<file path="config.mk">
export PLATFORM = ihp-sg13g2
export DESIGN_NAME = tx_port_flat
export DESIGN_NICKNAME = d
export VERILOG_FILES = /design/src/rtl/tx_port_pkg.sv /design/src/rtl/tx_port_if.sv /design/src/rtl/tx_port_sync.sv /design/src/rtl/tx_port.sv /design/src/flat_wrapper.sv
export SDC_FILE = /design/constraint.sdc
export NUM_CORES = 1
export LEC_CHECK = 0
export ABC_AREA = 1
export ABC_CLOCK_PERIOD_IN_PS = 1200
export BUFFER_PORTS_ARGS = -buffer_cell sg13g2_buf_4
export CAP_MARGIN = 10
export CORE_AREA = 20 20 83 86
export CTS_CLUSTER_SIZE = 5
export DETAILED_ROUTE_END_ITERATION = 10
export DIE_AREA = 0 0 103 106
export HOLD_SLACK_MARGIN = 0.06
export PLACE_DENSITY = 0.69
export SLEW_MARGIN = 10
export SYNTH_ARGS = -nofsm -noshare
export SYNTH_HDL_FRONTEND = slang
export SYNTH_SLANG_ARGS = --single-unit
</file>
<file path="constraint.sdc">
create_clock -name clk -period 1.2 [get_ports clk]
set_clock_uncertainty 0.1 [all_clocks]
set_input_delay 0.18 -clock clk [delete_from_list [all_inputs] [get_ports clk]]
set_output_delay 0.18 -clock clk [all_outputs]
set_load 0.03 [all_outputs]
</file>
<file path="src/rtl/tx_port_pkg.sv">
// Shared definitions for the flit channel ports: FSM encodings and head-flag helper.
// The receive side imports the same package so both ends agree on encodings.
package tx_port_pkg;

   localparam logic [2:0] ST_IDLE     = 3'd0;
   localparam logic [2:0] ST_FETCH    = 3'd1;
   localparam logic [2:0] ST_OFFER    = 3'd2;
   localparam logic [2:0] ST_WAIT_ACK = 3'd3;
   localparam logic [2:0] ST_DONE     = 3'd4;

   typedef enum logic [2:0] {
      IDLE     = ST_IDLE,
      FETCH    = ST_FETCH,
      OFFER    = ST_OFFER,
      WAIT_ACK = ST_WAIT_ACK,
      DONE     = ST_DONE
   } tx_state_t;

   // The head flag always sits in the MSB of a flit, whatever the flit width.
   function automatic int head_flag_idx(input int size);
      return size - 1;
   endfunction

endpackage

</file>
<file path="src/rtl/tx_port_if.sv">
// Bundle of packet-buffer and flit-channel signals seen by a transmit port.
interface tx_port_if #(
   parameter int SIZE      = 8,
   parameter int BUFF_BITS = 3
);
   logic                 pkt_req;
   logic [BUFF_BITS-1:0] buf_addr;
   logic [SIZE-1:0]      buf_data;
   logic                 pkt_done;
   logic                 hdr_err;
   logic                 ch_req;
   logic [SIZE-1:0]      ch_flit;
   logic                 ch_ack;

   modport master (
      input  pkt_req, buf_data, ch_ack,
      output buf_addr, pkt_done, hdr_err, ch_req, ch_flit
   );

   modport slave (
      output pkt_req, buf_data, ch_ack,
      input  buf_addr, pkt_done, hdr_err, ch_req, ch_flit
   );
endinterface

</file>
<file path="src/rtl/tx_port_sync.sv">
// Two-flop synchronizer with synchronous active-high reset for the incoming ack phase.
module tx_port_sync (
   input  logic clk,
   input  logic reset,
   input  logic d,
   output logic q
);
   logic meta;

   always_ff @(posedge clk) begin
      if (reset) begin
         meta <= 1'b0;
         q    <= 1'b0;
      end else begin
         meta <= d;
         q    <= meta;
      end
   end
endmodule

</file>
<file path="src/rtl/tx_port.sv">
// Transmit port: streams a granted packet buffer, one flit at a time, onto a
// two-phase req/ack channel whose acknowledge is asynchronous to clk.
module tx_port
   import tx_port_pkg::*;
#(
   parameter int ID            = 0,
   parameter int SUBID         = 0,
   parameter     MOD_NAME      = "TX",
   parameter int SIZE          = 8,
   parameter int BUFF_BITS     = 3,
   parameter int VERBOSE_DEBUG = 1
) (
   input logic        clk,
   input logic        reset,
   tx_port_if.master  port
);
   localparam int                   FLITS     = 2 ** BUFF_BITS;
   localparam logic [BUFF_BITS-1:0] LAST_ADDR = BUFF_BITS'(FLITS - 1);
   localparam int                   HEAD_BIT  = head_flag_idx(SIZE);

   // Debug identity parameters travel with the instance; reject nonsense at elaboration.
   if (SIZE < 2 || BUFF_BITS < 1 || ID < 0 || SUBID < 0 || VERBOSE_DEBUG < 0 ||
       $bits(MOD_NAME) < 8) begin : g_bad_params
      $error("tx_port: illegal parameter combination");
   end

   tx_state_t state;
   logic      ack_sync;
   logic      ack_old;
   logic      ack_event;

   tx_port_sync synchronizer (
      .clk   (clk),
      .reset (reset),
      .d     (port.ch_ack),
      .q     (ack_sync)
   );

   assign ack_event = (ack_sync != ack_old);

   // Any ack phase change is absorbed into ack_old wherever it lands, but only
   // WAIT_ACK lets it move the packet forward.
   always_ff @(posedge clk) begin
      if (reset) begin
         state         <= IDLE;
         port.ch_req   <= 1'b0;
         port.ch_flit  <= '0;
         port.buf_addr <= '0;
         port.pkt_done <= 1'b0;
         port.hdr_err  <= 1'b0;
         ack_old       <= 1'b0;
      end else begin
         port.pkt_done <= 1'b0;
         port.hdr_err  <= 1'b0;
         if (ack_event) ack_old <= ack_sync;

         case (state)
            IDLE: begin
               if (port.pkt_req) begin
                  port.buf_addr <= '0;
                  state         <= FETCH;
               end
            end
            FETCH: begin
               port.ch_flit <= port.buf_data;
               if (port.buf_addr == '0 && !port.buf_data[HEAD_BIT]) port.hdr_err <= 1'b1;
               state <= OFFER;
            end
            OFFER: begin
               port.ch_req <= ~port.ch_req;
               state       <= WAIT_ACK;
            end
            WAIT_ACK: begin
               if (ack_event) begin
                  if (port.buf_addr == LAST_ADDR) begin
                     port.pkt_done <= 1'b1;
                     state         <= DONE;
                  end else begin
                     port.buf_addr <= port.buf_addr + 1'b1;
                     state         <= FETCH;
                  end
               end
            end
            DONE: begin
               port.buf_addr <= '0;
               state         <= IDLE;
            end
            default: state <= IDLE;
         endcase
      end
   end
endmodule

</file>
<file path="src/flat_wrapper.sv">
// flat-port wrapper written by rule: the top's interface ports become plain ports
module tx_port_flat import tx_port_pkg::*;
#(
   parameter int ID            = 0,
   parameter int SUBID         = 0,
   parameter     MOD_NAME      = "  ",
   parameter int SIZE          = 8,
   parameter int BUFF_BITS     = 3,
   parameter int VERBOSE_DEBUG = 1
)
  (clk, reset, port_pkt_req, port_buf_data, port_ch_ack, port_buf_addr, port_pkt_done, port_hdr_err, port_ch_req, port_ch_flit);
  tx_port_if #(.SIZE(SIZE), .BUFF_BITS(BUFF_BITS)) port_i ();
  input logic clk;
  input logic reset;
  input wire logic [$bits(port_i.pkt_req)-1:0] port_pkt_req;
  input wire logic [$bits(port_i.buf_data)-1:0] port_buf_data;
  input wire logic [$bits(port_i.ch_ack)-1:0] port_ch_ack;
  output wire logic [$bits(port_i.buf_addr)-1:0] port_buf_addr;
  output wire logic [$bits(port_i.pkt_done)-1:0] port_pkt_done;
  output wire logic [$bits(port_i.hdr_err)-1:0] port_hdr_err;
  output wire logic [$bits(port_i.ch_req)-1:0] port_ch_req;
  output wire logic [$bits(port_i.ch_flit)-1:0] port_ch_flit;
  assign port_i.pkt_req = port_pkt_req;
  assign port_i.buf_data = port_buf_data;
  assign port_i.ch_ack = port_ch_ack;
  assign port_buf_addr = port_i.buf_addr;
  assign port_pkt_done = port_i.pkt_done;
  assign port_hdr_err = port_i.hdr_err;
  assign port_ch_req = port_i.ch_req;
  assign port_ch_flit = port_i.ch_flit;
  tx_port #(.ID(ID), .SUBID(SUBID), .MOD_NAME(MOD_NAME), .SIZE(SIZE), .BUFF_BITS(BUFF_BITS), .VERBOSE_DEBUG(VERBOSE_DEBUG)) u_core (.clk(clk), .reset(reset), .port(port_i));
endmodule
</file>
== After elaboration in Yosys (flattened, before gate mapping) ==
Index checks and enable logic that the tools add are counted.
Storage, ports and cells
  register bits after elaboration: 20
  word-level logic and storage cells: 42
  output and inout port bits: 14
  input port bits: 12
Cells by class
  reduce and logical (&&, ||, !) cells: 9
  equality and inequality tests: 9
  muxes and demuxes: 10
  add/subtract/negate cells: 1
  bitwise logic cells: 4
Operators with widths (count)
  3-bit 2-to-1 mux: 6
  3-bit one-hot mux with 4 select lines: 1
  3-bit one-hot mux with 3 select lines: 1
  3-bit by 2-bit == test with 1-bit output (second input constant): 2
  3-bit == test (second input constant): 2
  3-bit logical NOT: 2
  2-bit inequality test (second input constant): 2
  1-bit NOT: 4
  4-bit AND reduction: 1
  3-bit by 1-bit adder with 3-bit output (second input constant): 1
  3-bit by 1-bit == test with 1-bit output (second input constant): 1
  3-bit nonzero test: 1
  3-bit OR reduction: 1
  1-bit 2-to-1 mux: 2
  2-bit by 1-bit inequality test with 1-bit output (second input constant): 1
  2-bit AND reduction: 1
  2-bit OR reduction: 1
  1-bit logical AND: 1
  1-bit logical NOT: 1
  1-bit inequality test: 1

== Longest topological paths before layout ==
Gate-level depths: netlist (run 1).
  word-level depth: 4
  gate-level depth with buffers: 9
  mapped depth without buffers: 9

== Hierarchy ==
From an unflattened synthesis (run 1), not the netlist that was laid out.
Second synthesis, totals
  cell total of the unflattened synthesis: 108
  area total of the unflattened synthesis: 1730.9 um^2
Modules (own cells, without submodules)
  tx_port: seq. area each 881.8 um^2, area each 1589.4 um^2, times used 1, cells each 101
  tx_port_sync: seq. area each 98.0 um^2, area each 141.5 um^2, times used 1, cells each 7

== Worst setup path after synthesis (run 1) ==
No wires, ideal clock.
  kind: reg2reg
  start point: register, netlist name u_core.port.buf_addr[1]
  end point: register, netlist name u_core.port.buf_addr[2]
  stages on the path, launching flop included: 8
  required time: 983 ps
  library setup time: 117 ps
  period minus slack after synthesis: 939 ps
  arrival: 722 ps
  buffers on the path: 0
  path slack: 261 ps
  path through: dfrbpq_1 -> nand3_1 -> nand2_2 -> nand2_2 -> nand2_2 -> nor2b_2 -> nor2b_1 -> nor2_2
Between the ends
  word-level cells in the longest chain between the ends: 4
  elaborated cells between the ends (all ways): 7
  classes of those cells: add/sub: 1; eq/ne: 2; mux: 3; reduce/logical: 1
RTL lines
  3-bit by 1-bit adder with 3-bit output: RTL line tx_port.sv:79  | port.buf_addr <= port.buf_addr + 1'b1;
  3-bit 2-to-1 mux: RTL line tx_port.sv:75  | if (port.buf_addr == LAST_ADDR) begin
  3-bit 2-to-1 mux: RTL line tx_port.sv:74  | if (ack_event) begin
  3-bit one-hot mux with 3 select lines: RTL line tx_port.sv:57  | case (state)
Several ways; a longest one is shown, not always the timed one. The select of a mux whose other input is x is not followed.
A chain may end at the register's enable or synchronous reset.

== Worst setup path after layout (run 1) ==
  start point: register u_core.state[1]
  end point: register, netlist name u_core.port.buf_addr[0]
Between the ends
  word-level cells in the longest chain between the ends: 3
  elaborated cells between the ends (all ways): 9
  classes of those cells: eq/ne: 5; mux: 1; reduce/logical: 3
RTL lines
  from (decl): RTL line tx_port.sv:27  | tx_state_t state;
  from (signal assigned): RTL line tx_port.sv:45  | state <= IDLE;
  from (signal assigned): RTL line tx_port.sv:61  | state <= FETCH;
  from (signal assigned): RTL line tx_port.sv:67  | state <= OFFER;
  3-bit by 2-bit == test with 1-bit output, or another cell as far along: RTL line tx_port.sv:57
  2-bit inequality test (no line), or another cell as far along
  4-bit AND reduction (no line)
Several ways; a longest one is shown, not always the timed one.

==> results of run 1 <==
cells by family after synthesis:
family,after synthesis,share of synthesized area [%]
compound gates,19,9.95
xor+xnor,1,0.838
simple gates,45,23.6
buf+inv,22,8.69
other cells,1,0.419
flops,20,56.5
cells in the final DEF (no fill, tap or decap), types with 5 or more instances in the layout:
| master | count |
|---|---|
| dlygate4sd3_1 | 9 |
| inv_1 | 18 |
| a21oi_1 | 11 |
| dfrbpq_1 | 20 |
| nand2_1 | 9 |
| nand3_1 | 6 |
| buf_2 | 5 |
| o21ai_1 | 8 |
| nor2_1 | 7 |
| buf_4 | 25 |
| buf_1 | 5 |
| tiehi | 20 |
| nor2b_1 | 5 |
cell usage after synthesis (all sizes together):
| library cell | instances |
|---|---|
| dfrbpq | 20 |
| a21oi | 11 |
| inv | 19 |
| nor4 | 1 |
| o21ai | 8 |
| nand2b | 3 |
| nor2 | 10 |
| tiehi | 1 |
| nand2 | 13 |
| nand3 | 6 |
| xor2 | 1 |
| buf | 3 |
| nor2b | 9 |
| nor3 | 3 |
stage by stage:
| step | setup WS (ns) | power (W) | instance area (µm²) |
|---|---|---|---|
| CTS | 0.226 | 0.00159 | 2420 |
| finish | 0.233 | 0.00157 | 2420 |
| detailed placement | 0.256 | 0.00135 | 2230 |
| global placement | 0.268 | 0.00135 | 2230 |
| floorplan | 0.261 | 0.00124 | 1870 |
| global route | 0.150 | 0.00165 | 2420 |
report_power, final:
| group | internal [W] | switching, W |
|---|---|---|
| logic | 0.000157 | 0.000174 |
| clock network | 0.0000828 | 0.000133 |
| registers | 0.000990 | 0.0000331 |
repair_timing:
action / CTS / global route
gates resized for setup: 0 / 0
hold buffers: 9 / 0
endpoints found under the hold margin: 9 / 0
per-layer routing:
metal	part of all wire, %	GRT usage (%)
Metal5	0	0
Metal4	1.3	0
Metal3	42	6.02
Metal2	57	11.0
path summary, 6_finish.rpt:
path | start | end | slack, ns | depth (start not counted)
max | u_core.state[1] | u_core.port.buf_addr[0] | 0.23 | 6
min | u_core.synchronizer.meta | u_core.synchronizer.q | 0.16 | 1
max reg2reg | u_core.state[1] | u_core.port.buf_addr[0] | 0.23 | 6
min reg2reg | u_core.synchronizer.meta | u_core.synchronizer.q | 0.16 | 1
layout make-up:
class	count	area, µm²	area share (%)
Clock buffer	5	45.4	1.87
Inverter	19	109	4.50
Multi-Input combinational cell	65	595	24.6
Sequential cell	20	980	40.5
Tie cell	20	145	6.00
Timing Repair Buffer	39	546	22.6
==> impl_metrics.env, run 1 <==
export IMPL_drt_iter0_markers=53
export IMPL_fanout_violations=0
export IMPL_drv_slew=0
export IMPL_wl_um=2760
export IMPL_rsz0062_at_grt="false"
export IMPL_outcome="complete, no violations"
export IMPL_top_regs="u_core.port.ch_flit x8, u_core.port.buf_addr x3, u_core.state x3"
export IMPL_grt_pass1_wl_um=4670
export IMPL_finalCriticalPeriod_ns=0.967
export IMPL_p_leak_nw=102
export IMPL_yosysTopAreaCell="dfrbpq_1"
export IMPL_tightest_slew_ns=0.151
export IMPL_drive_above_1_share_pct=25.0
export IMPL_cts_root_buf="buf_2"
export IMPL_dieArea_um2=10900
export IMPL_crit_chain="nor2b_2 -> nand2_2 -> nand2_2 -> nand2_2 -> nand2_1 -> nor2b_2"
export IMPL_vias=757
export IMPL_n_fill_cell=191
export IMPL_critPathBufInv=0
export IMPL_cts_made_buffers=5
export IMPL_hold_class="reg2reg"
export IMPL_cp_required_ns=1.18
export IMPL_critPathKind="reg2reg"
export IMPL_yosys_register_bits=20
export IMPL_postCtsSetupBuffers=0
export IMPL_ys_warn_count=1
export IMPL_cts_tree="done"
export IMPL_hpwl_um=2190
export IMPL_dr_wl_metal4_um=36
export IMPL_path_clk_slew_ns=0.06
export IMPL_track_usage_pct=4.07
export IMPL_antenna_found_initial=0
export IMPL_cpMostUsedCell="nand2_2"
export IMPL_antenna_cells=0
export IMPL_cp_max_fo=6
export IMPL_worst_path_largest_cell_delay_ns=0.25
export IMPL_instances_no_fill=168
export IMPL_setup_worst_path_start_class="flip-flop"
export IMPL_cap_violations=0
export IMPL_die_x_um=103
export IMPL_largest_register_ffs=8
export IMPL_ios=26
export IMPL_die_h_um=106
export IMPL_tns_ns=0
export IMPL_htreeDepth=2
export IMPL_arrival_ns=0.94
export IMPL_synth_top_cell_area_share_pct=56.5
export IMPL_coreArea_um2=3770
export IMPL_grt_overflow=0
export IMPL_whs_ns=0.165
export IMPL_via_per_inst=4.51
export IMPL_clockBufferDepth=2
export IMPL_max_freq_ghz=1.03
export IMPL_ir_drop_mv=3.97
export IMPL_syn_area_per_cell_um2=16.0
export IMPL_utilization_pct=64.1
export IMPL_top_register="u_core.port.ch_flit"
export IMPL_first_global_vias=832
export IMPL_cts_sinks=20
export IMPL_finalCritPeriodShare_pct=80.6
export IMPL_metal2_length_um=1570
export IMPL_grt_max_degree=9
export IMPL_syn_to_final_growth_pct=39.7
export IMPL_route_detailed_drc=0
export IMPL_taps=0
export IMPL_wl_per_cell_um=16.4
export IMPL_finalSetupViolCount=0
export IMPL_ant_nets=0
export IMPL_yosysUniqueCellTypes=19
export IMPL_yosys_top_cells_area="dfrbpq_1 (57%), a21oi_1 (5.8%), inv_1 (5.7%)"
export IMPL_mappedNetlistArea_um2=1730
export IMPL_drt_pass1_iterations=4
export IMPL_powerDensity_nw_per_um2=649
export IMPL_gp_congestion=0.506
export IMPL_syn_inst=108
export IMPL_io_buffers=25
export IMPL_place_detailed_instances=154
export IMPL_wl_metal3_um=1150
export IMPL_seq_area_frac_synth_pct=56.5
export IMPL_cp_top_family="simple AND/OR/NAND/NOR gates"
export IMPL_end_kind="flip-flop"
export IMPL_nets=182
export IMPL_slowest_stage="dfrbpq_1"
export IMPL_clock_latency_ns=0.19
export IMPL_hold_viol=0
export IMPL_relSlewSlack_pct=94.0
export IMPL_start_util_pct=45.9
export IMPL_num_rows=16
No activity file was read; power rests on OpenSTA's default activity.
==> inputs of run 2 (changes only) <==
ABC_AREA = 0   (was 1)
ABC_CLOCK_PERIOD_IN_PS = 900   (was 1200)
PLACE_DENSITY = 0.68   (was 0.69)
clock period = 0.9 ns   (was 1.2 ns; I/O delays follow)
==> impl_metrics.env, run 2 <==
export IMPL_path_clk_slew_ns=0.07
export IMPL_syn_area_per_cell_um2=17.3
export IMPL_finalCriticalPeriod_ns=1.05
export IMPL_hold_viol=0
export IMPL_critPathBufInv=0
export IMPL_cp_max_fo=3
export IMPL_crit_chain="nand3b_1 -> o21ai_1 -> a21o_1 -> mux2_1"
export IMPL_pre_cts_slack_ns=-0.106
export IMPL_grt_pass1_wl_um=5880
export IMPL_nets=203
export IMPL_dr_wl_metal4_um=146
export IMPL_hpwl_um=2710
export IMPL_drv_slew=0
export IMPL_setup_ws_ns=-0.154
export IMPL_drt_pass1_iterations=4
export IMPL_cp_top_family="compound AO/OA/AOI/OAI gates"
export IMPL_ios=26
export IMPL_worst_path_largest_cell_delay_ns=0.22
export IMPL_setup_worst_path_start_class="flip-flop"
export IMPL_rsz0062_at_grt="true"
export IMPL_io_buffers=25
export IMPL_synth_top_flop_cell="dfrbpq_1"
export IMPL_die_x_um=103
export IMPL_powerDensity_nw_per_um2=668
export IMPL_yosys_top_cells_area="dfrbpq_1 (58%), nand2_1 (9.4%), a21oi_1 (5.3%)"
export IMPL_synth_top_cell_area_share_pct=57.8
export IMPL_relSlewSlack_pct=93.8
export IMPL_cap_violations=0
export IMPL_yosys_register_bits=20
export IMPL_violations="negative setup slack"
export IMPL_antenna_found_initial=0
export IMPL_start_util_pct=45.0
export IMPL_grt_max_degree=9
export IMPL_gp_congestion=0.500
export IMPL_vias=954
export IMPL_cts_root_buf="buf_2"
export IMPL_taps=0
export IMPL_first_global_vias=940
export IMPL_drt_iter0_markers=64
export IMPL_cts_made_buffers=5
export IMPL_die_h_um=106
export IMPL_cts_sinks=20
export IMPL_clockBufferDepth=2
export IMPL_cts_tree="done"
export IMPL_coreArea_um2=3770
export IMPL_mappedNetlistArea_um2=1700
export IMPL_top_register="u_core.port.ch_flit"
export IMPL_p_leak_nw=81.2
export IMPL_layout_commonest_cell="buf_1"
export IMPL_yosysUniqueCellTypes=26
export IMPL_finalSetupViolCount=15
export IMPL_cp_required_ns=0.89
export IMPL_placed_cell_area_um2=2410
export IMPL_critPathKind="reg2reg"
export IMPL_end_kind="flip-flop"
export IMPL_design_area_um2=2830
export IMPL_top_regs="u_core.port.ch_flit x8, u_core.port.buf_addr x3, u_core.state x3"
export IMPL_outcome="complete, but fails checks"
export IMPL_layout_common_cells="buf_1 (25), buf_4 (24), tiehi (20)"
export IMPL_hold_class="in2reg"
export IMPL_fanout_violations=0
export IMPL_dieArea_um2=10900
export IMPL_wl_um=3850
export IMPL_seq_area_frac_synth_pct=57.8
export IMPL_tns_ns=-1.30
export IMPL_yosysMostFrequentCell="nand2_1"
export IMPL_clock_latency_ns=0.20
export IMPL_slowest_stage="dfrbpq_2"
export IMPL_wl_per_cell_um=20.0
export IMPL_route_detailed_drc=0
export IMPL_ys_top_cells_by_count="nand2_1 (22), dfrbpq_1 (20), a21oi_1 (10)"
export IMPL_r2r_setup_slack_ns=-0.15
export IMPL_metal2_length_um=2090
export IMPL_antenna_cells=0
export IMPL_via_per_inst=4.97
export IMPL_largest_register_ffs=8
export IMPL_drive_above_1_share_pct=32.8
export IMPL_wl_metal3_um=1610
export IMPL_ant_nets=0
export IMPL_tightest_slew_ns=0.156
export IMPL_track_usage_pct=5.08
export IMPL_ir_drop_mv=5.74
export IMPL_syn_to_final_growth_pct=67.1
export IMPL_yosysTopAreaCell="dfrbpq_1"
export IMPL_syn_inst=98
export IMPL_max_freq_ghz=0.949
export IMPL_finalCritPeriodShare_pct=117
export IMPL_grt_overflow=0
export IMPL_htreeDepth=2
export IMPL_arrival_ns=1.04
export IMPL_num_rows=16
export IMPL_ys_warn_count=1
[run 2: changes by cell type after synthesis, moves of 3 or more]
cell / change
inv_1: -15
nand2_1: +13
nand3_1: -5
nand2_2: -4
nor2b_2: -4
o21ai_1: -4
nor2_2: -3
or4_1: +3
[run 2: layout make-up]
class / instances / area [µm²]
Clock buffer: 8 / 67.1
Multi-Input combinational cell: 71 / 717
Sequential cell: 20 / 991
Fill cell: 173 / 940
Inverter: 3 / 21.8
Tie cell: 20 / 145
Timing Repair Buffer: 70 / 893
[run 2: where the power goes]
group | switching [W] | internal (W)
Sequential | 0.0000147 | 0.00125
Combinational | 0.000129 | 0.000155
Clock | 0.000200 | 0.000148
Total | 0.000344 | 0.00155
[run 2: cell families after synthesis]
family | synth area share (%)
other | 0.428
XOR/XNOR | 1.71
multiplexers | 1.07
buffers and inverters | 2.67
AND/OR/NAND/NOR | 26.5
AO/OA/AOI/OAI | 9.84
flip-flops | 57.8
[run 2: metal layers]
layer   track usage, %  up-vias  share of wire (%)
Metal1               -      509                  -
Metal3            7.37       24                 42
Metal2            13.9      421                 54
Metal4               0        0                3.8
Metal5               0        -                  0
[run 2: worst register-to-register path: cells and delay by family (launching register included)]
family | cells | stage delay [ns]
compound gates | 2 | 0.32
mux | 1 | 0.16
flops | 1 | 0.22
simple gates | 1 | 0.14
[run 2: final timing paths]
kind                       startpoint                       to  cells past startpoint
min                             reset  u_core.port.buf_addr[0]                      3
min reg2reg  u_core.synchronizer.meta    u_core.synchronizer.q                      1
max                   u_core.state[2]  u_core.port.buf_addr[0]                      4
max reg2reg           u_core.state[2]  u_core.port.buf_addr[0]                      4
[run 2: what timing repair did]
action | CTS | global route
pin swaps | 3 | 5
setup buffers | 4 | 5
gates resized for setup | 1 | 23
endpoints found under the setup margin | 14 | 18
hold endpoints to repair | 11 | 0
hold buffers | 11 | 0
[run 2: per-stage QoR]
stage,power (W),hold slack (ns),util (%),instances
2_1_floorplan,0.00139,0.125,-,117
3_3_place_gp,0.00149,0.154,63.7,166
3_5_place_dp,0.00150,0.156,63.7,166
4_1_cts,0.00187,0.0840,71.0,188
5_1_grt,0.00197,0.0792,75.1,192
6_report,0.00189,0.102,75.1,192
==> inputs of run 3 (changes only) <==
CORE_AREA = 22 22 85 88   (was 20 20 83 86)
DIE_AREA = 0 0 107 110   (was 0 0 103 106)
PLACE_DENSITY = default   (was 0.68)
PLACE_DENSITY_LB_ADDON = 0.15   (was default)
==> impl_metrics.env, run 3 (synthesis results as in run 2) <==
export IMPL_top_register="u_core.port.ch_flit"
export IMPL_vias=911
export IMPL_critPathLaunch="u_core.synchronizer.q"
export IMPL_clock_latency_ns=0.20
export IMPL_largest_register_ffs=8
export IMPL_crit_chain="xor2_1 -> o21ai_1 -> buf_1 -> or2_2 -> o21ai_1"
export IMPL_hold_class="in2reg"
export IMPL_pre_cts_slack_ns=-0.0709
export IMPL_htreeDepth=2
export IMPL_track_usage_pct=4.82
export IMPL_num_rows=17
export IMPL_antenna_found_initial=0
export IMPL_die_x_um=107
export IMPL_finalCritPeriodShare_pct=112
export IMPL_outcome="complete, but fails checks"
export IMPL_arrival_ns=0.97
export IMPL_drt_pass1_iterations=4
export IMPL_setup_ws_ns=-0.111
export IMPL_finalSetupViolCount=14
export IMPL_rsz0062_at_grt="true"
export IMPL_p_leak_nw=96.1
export IMPL_cpMostUsedCell="o21ai_1"
export IMPL_wl_per_cell_um=20.8
export IMPL_gp_congestion=0.504
export IMPL_start_util_pct=42.0
export IMPL_syn_to_final_growth_pct=73.7
export IMPL_cts_tree="done"
export IMPL_critPathKind="reg2reg"
export IMPL_violations="negative setup slack"
export IMPL_relSlewSlack_pct=89.9
export IMPL_coreArea_um2=4040
export IMPL_total_power_w=0.00193
export IMPL_cts_root_buf="buf_2"
export IMPL_r2r_start="u_core.synchronizer.q"
export IMPL_utilization_pct=72.9
export IMPL_taps=0
export IMPL_first_global_vias=996
export IMPL_ant_nets=0
export IMPL_fanout_violations=0
export IMPL_drv_slew=0
export IMPL_cts_made_buffers=5
export IMPL_clockBufferDepth=2
export IMPL_slowest_stage="dfrbpq_1"
export IMPL_setup_worst_path_start_class="flip-flop"
export IMPL_cp_max_fo=3
export IMPL_drive_above_1_share_pct=43.9
export IMPL_hp_start="reset"
export IMPL_die_h_um=110
export IMPL_grt_pass1_wl_um=6060
export IMPL_hold_viol=0
export IMPL_top_regs="u_core.port.ch_flit x8, u_core.port.buf_addr x3, u_core.state x3"
export IMPL_end_kind="flip-flop"
export IMPL_cp_top_family="compound AO/OA/AOI/OAI gates"
export IMPL_instances_no_fill=189
export IMPL_cts_sinks=20
export IMPL_grt_max_degree=9
export IMPL_powerDensity_nw_per_um2=655
export IMPL_route_detailed_drc=0
export IMPL_ios=26
export IMPL_tightest_slew_ns=0.254
export IMPL_worst_path_largest_cell_delay_ns=0.20
export IMPL_grt_overflow=0
export IMPL_hpwl_um=2760
export IMPL_layout_commonest_cell="buf_4"
export IMPL_via_per_inst=4.82
export IMPL_critPathBufInv=1
export IMPL_ir_drop_mv=6.26
export IMPL_layout_common_cells="buf_4 (26), buf_1 (22), tiehi (20)"
export IMPL_finalCriticalPeriod_ns=1.01
export IMPL_place_detailed_instances=165
export IMPL_path_clk_slew_ns=0.07
export IMPL_io_buffers=25
export IMPL_cp_required_ns=0.86
export IMPL_wl_um=3940
export IMPL_dieArea_um2=11800
export IMPL_drt_iter0_markers=48
export IMPL_max_freq_ghz=0.989
export IMPL_antenna_cells=0
export IMPL_nets=200
export IMPL_cap_violations=0
run 3: through the flow:
stage          TNS (ns)  hold WS (ns)  cell area [µm²]
2_1_floorplan   -0.0616         0.125             1850
3_3_place_gp     -0.239         0.151             2390
3_5_place_dp     -0.643         0.150             2390
4_1_cts          -0.528        0.0702             2810
5_1_grt           -1.68        0.0642             2950
6_report          -1.07        0.0732             2950
run 3: cell type report:
cell class	count	area, µm²
Tie cell	20	145
Multi-Input combinational cell	71	797
Sequential cell	20	991
Timing Repair Buffer	67	918
Clock buffer	8	67.1
Inverter	3	29.0
Fill cell	174	1090
run 3: final timing paths:
kind	cells after the start	to	slack, ns
hold / removal	3	u_core.port.hdr_err	0.07
setup / recovery	5	u_core.port.buf_addr[1]	-0.11
hold reg to reg	1	u_core.synchronizer.q	0.17
setup reg to reg	5	u_core.port.buf_addr[1]	-0.11
run 3: worst register-to-register path, stage delays in order (launching register included):
cell and delay (ns):
dfrbpq_1 0.20, xor2_1 0.13, o21ai_1 0.11, buf_1 0.10, or2_2 0.14, o21ai_1 0.10
run 3: what timing repair did:
item / 4_1_cts / 5_1_grt
resized for setup: 28 / 22
hold buffers: 10 / 0
setup buffers: 5 / 4
endpoints found under the hold margin: 11 / 0
endpoints found under the setup margin: 15 / 18
pin swaps: 26 / 17
run 3: per-layer routing:
layer	routed length [µm]	track usage, %
Metal5	0	0
Metal3	1440	6.91
Metal4	108	0
Metal2	2390	13.0
run 3: power breakdown:
part           internal [W]  total [W]  switching [W]
clock network      0.000148   0.000344       0.000197
registers           0.00125    0.00127      0.0000191
logic              0.000176   0.000320       0.000144
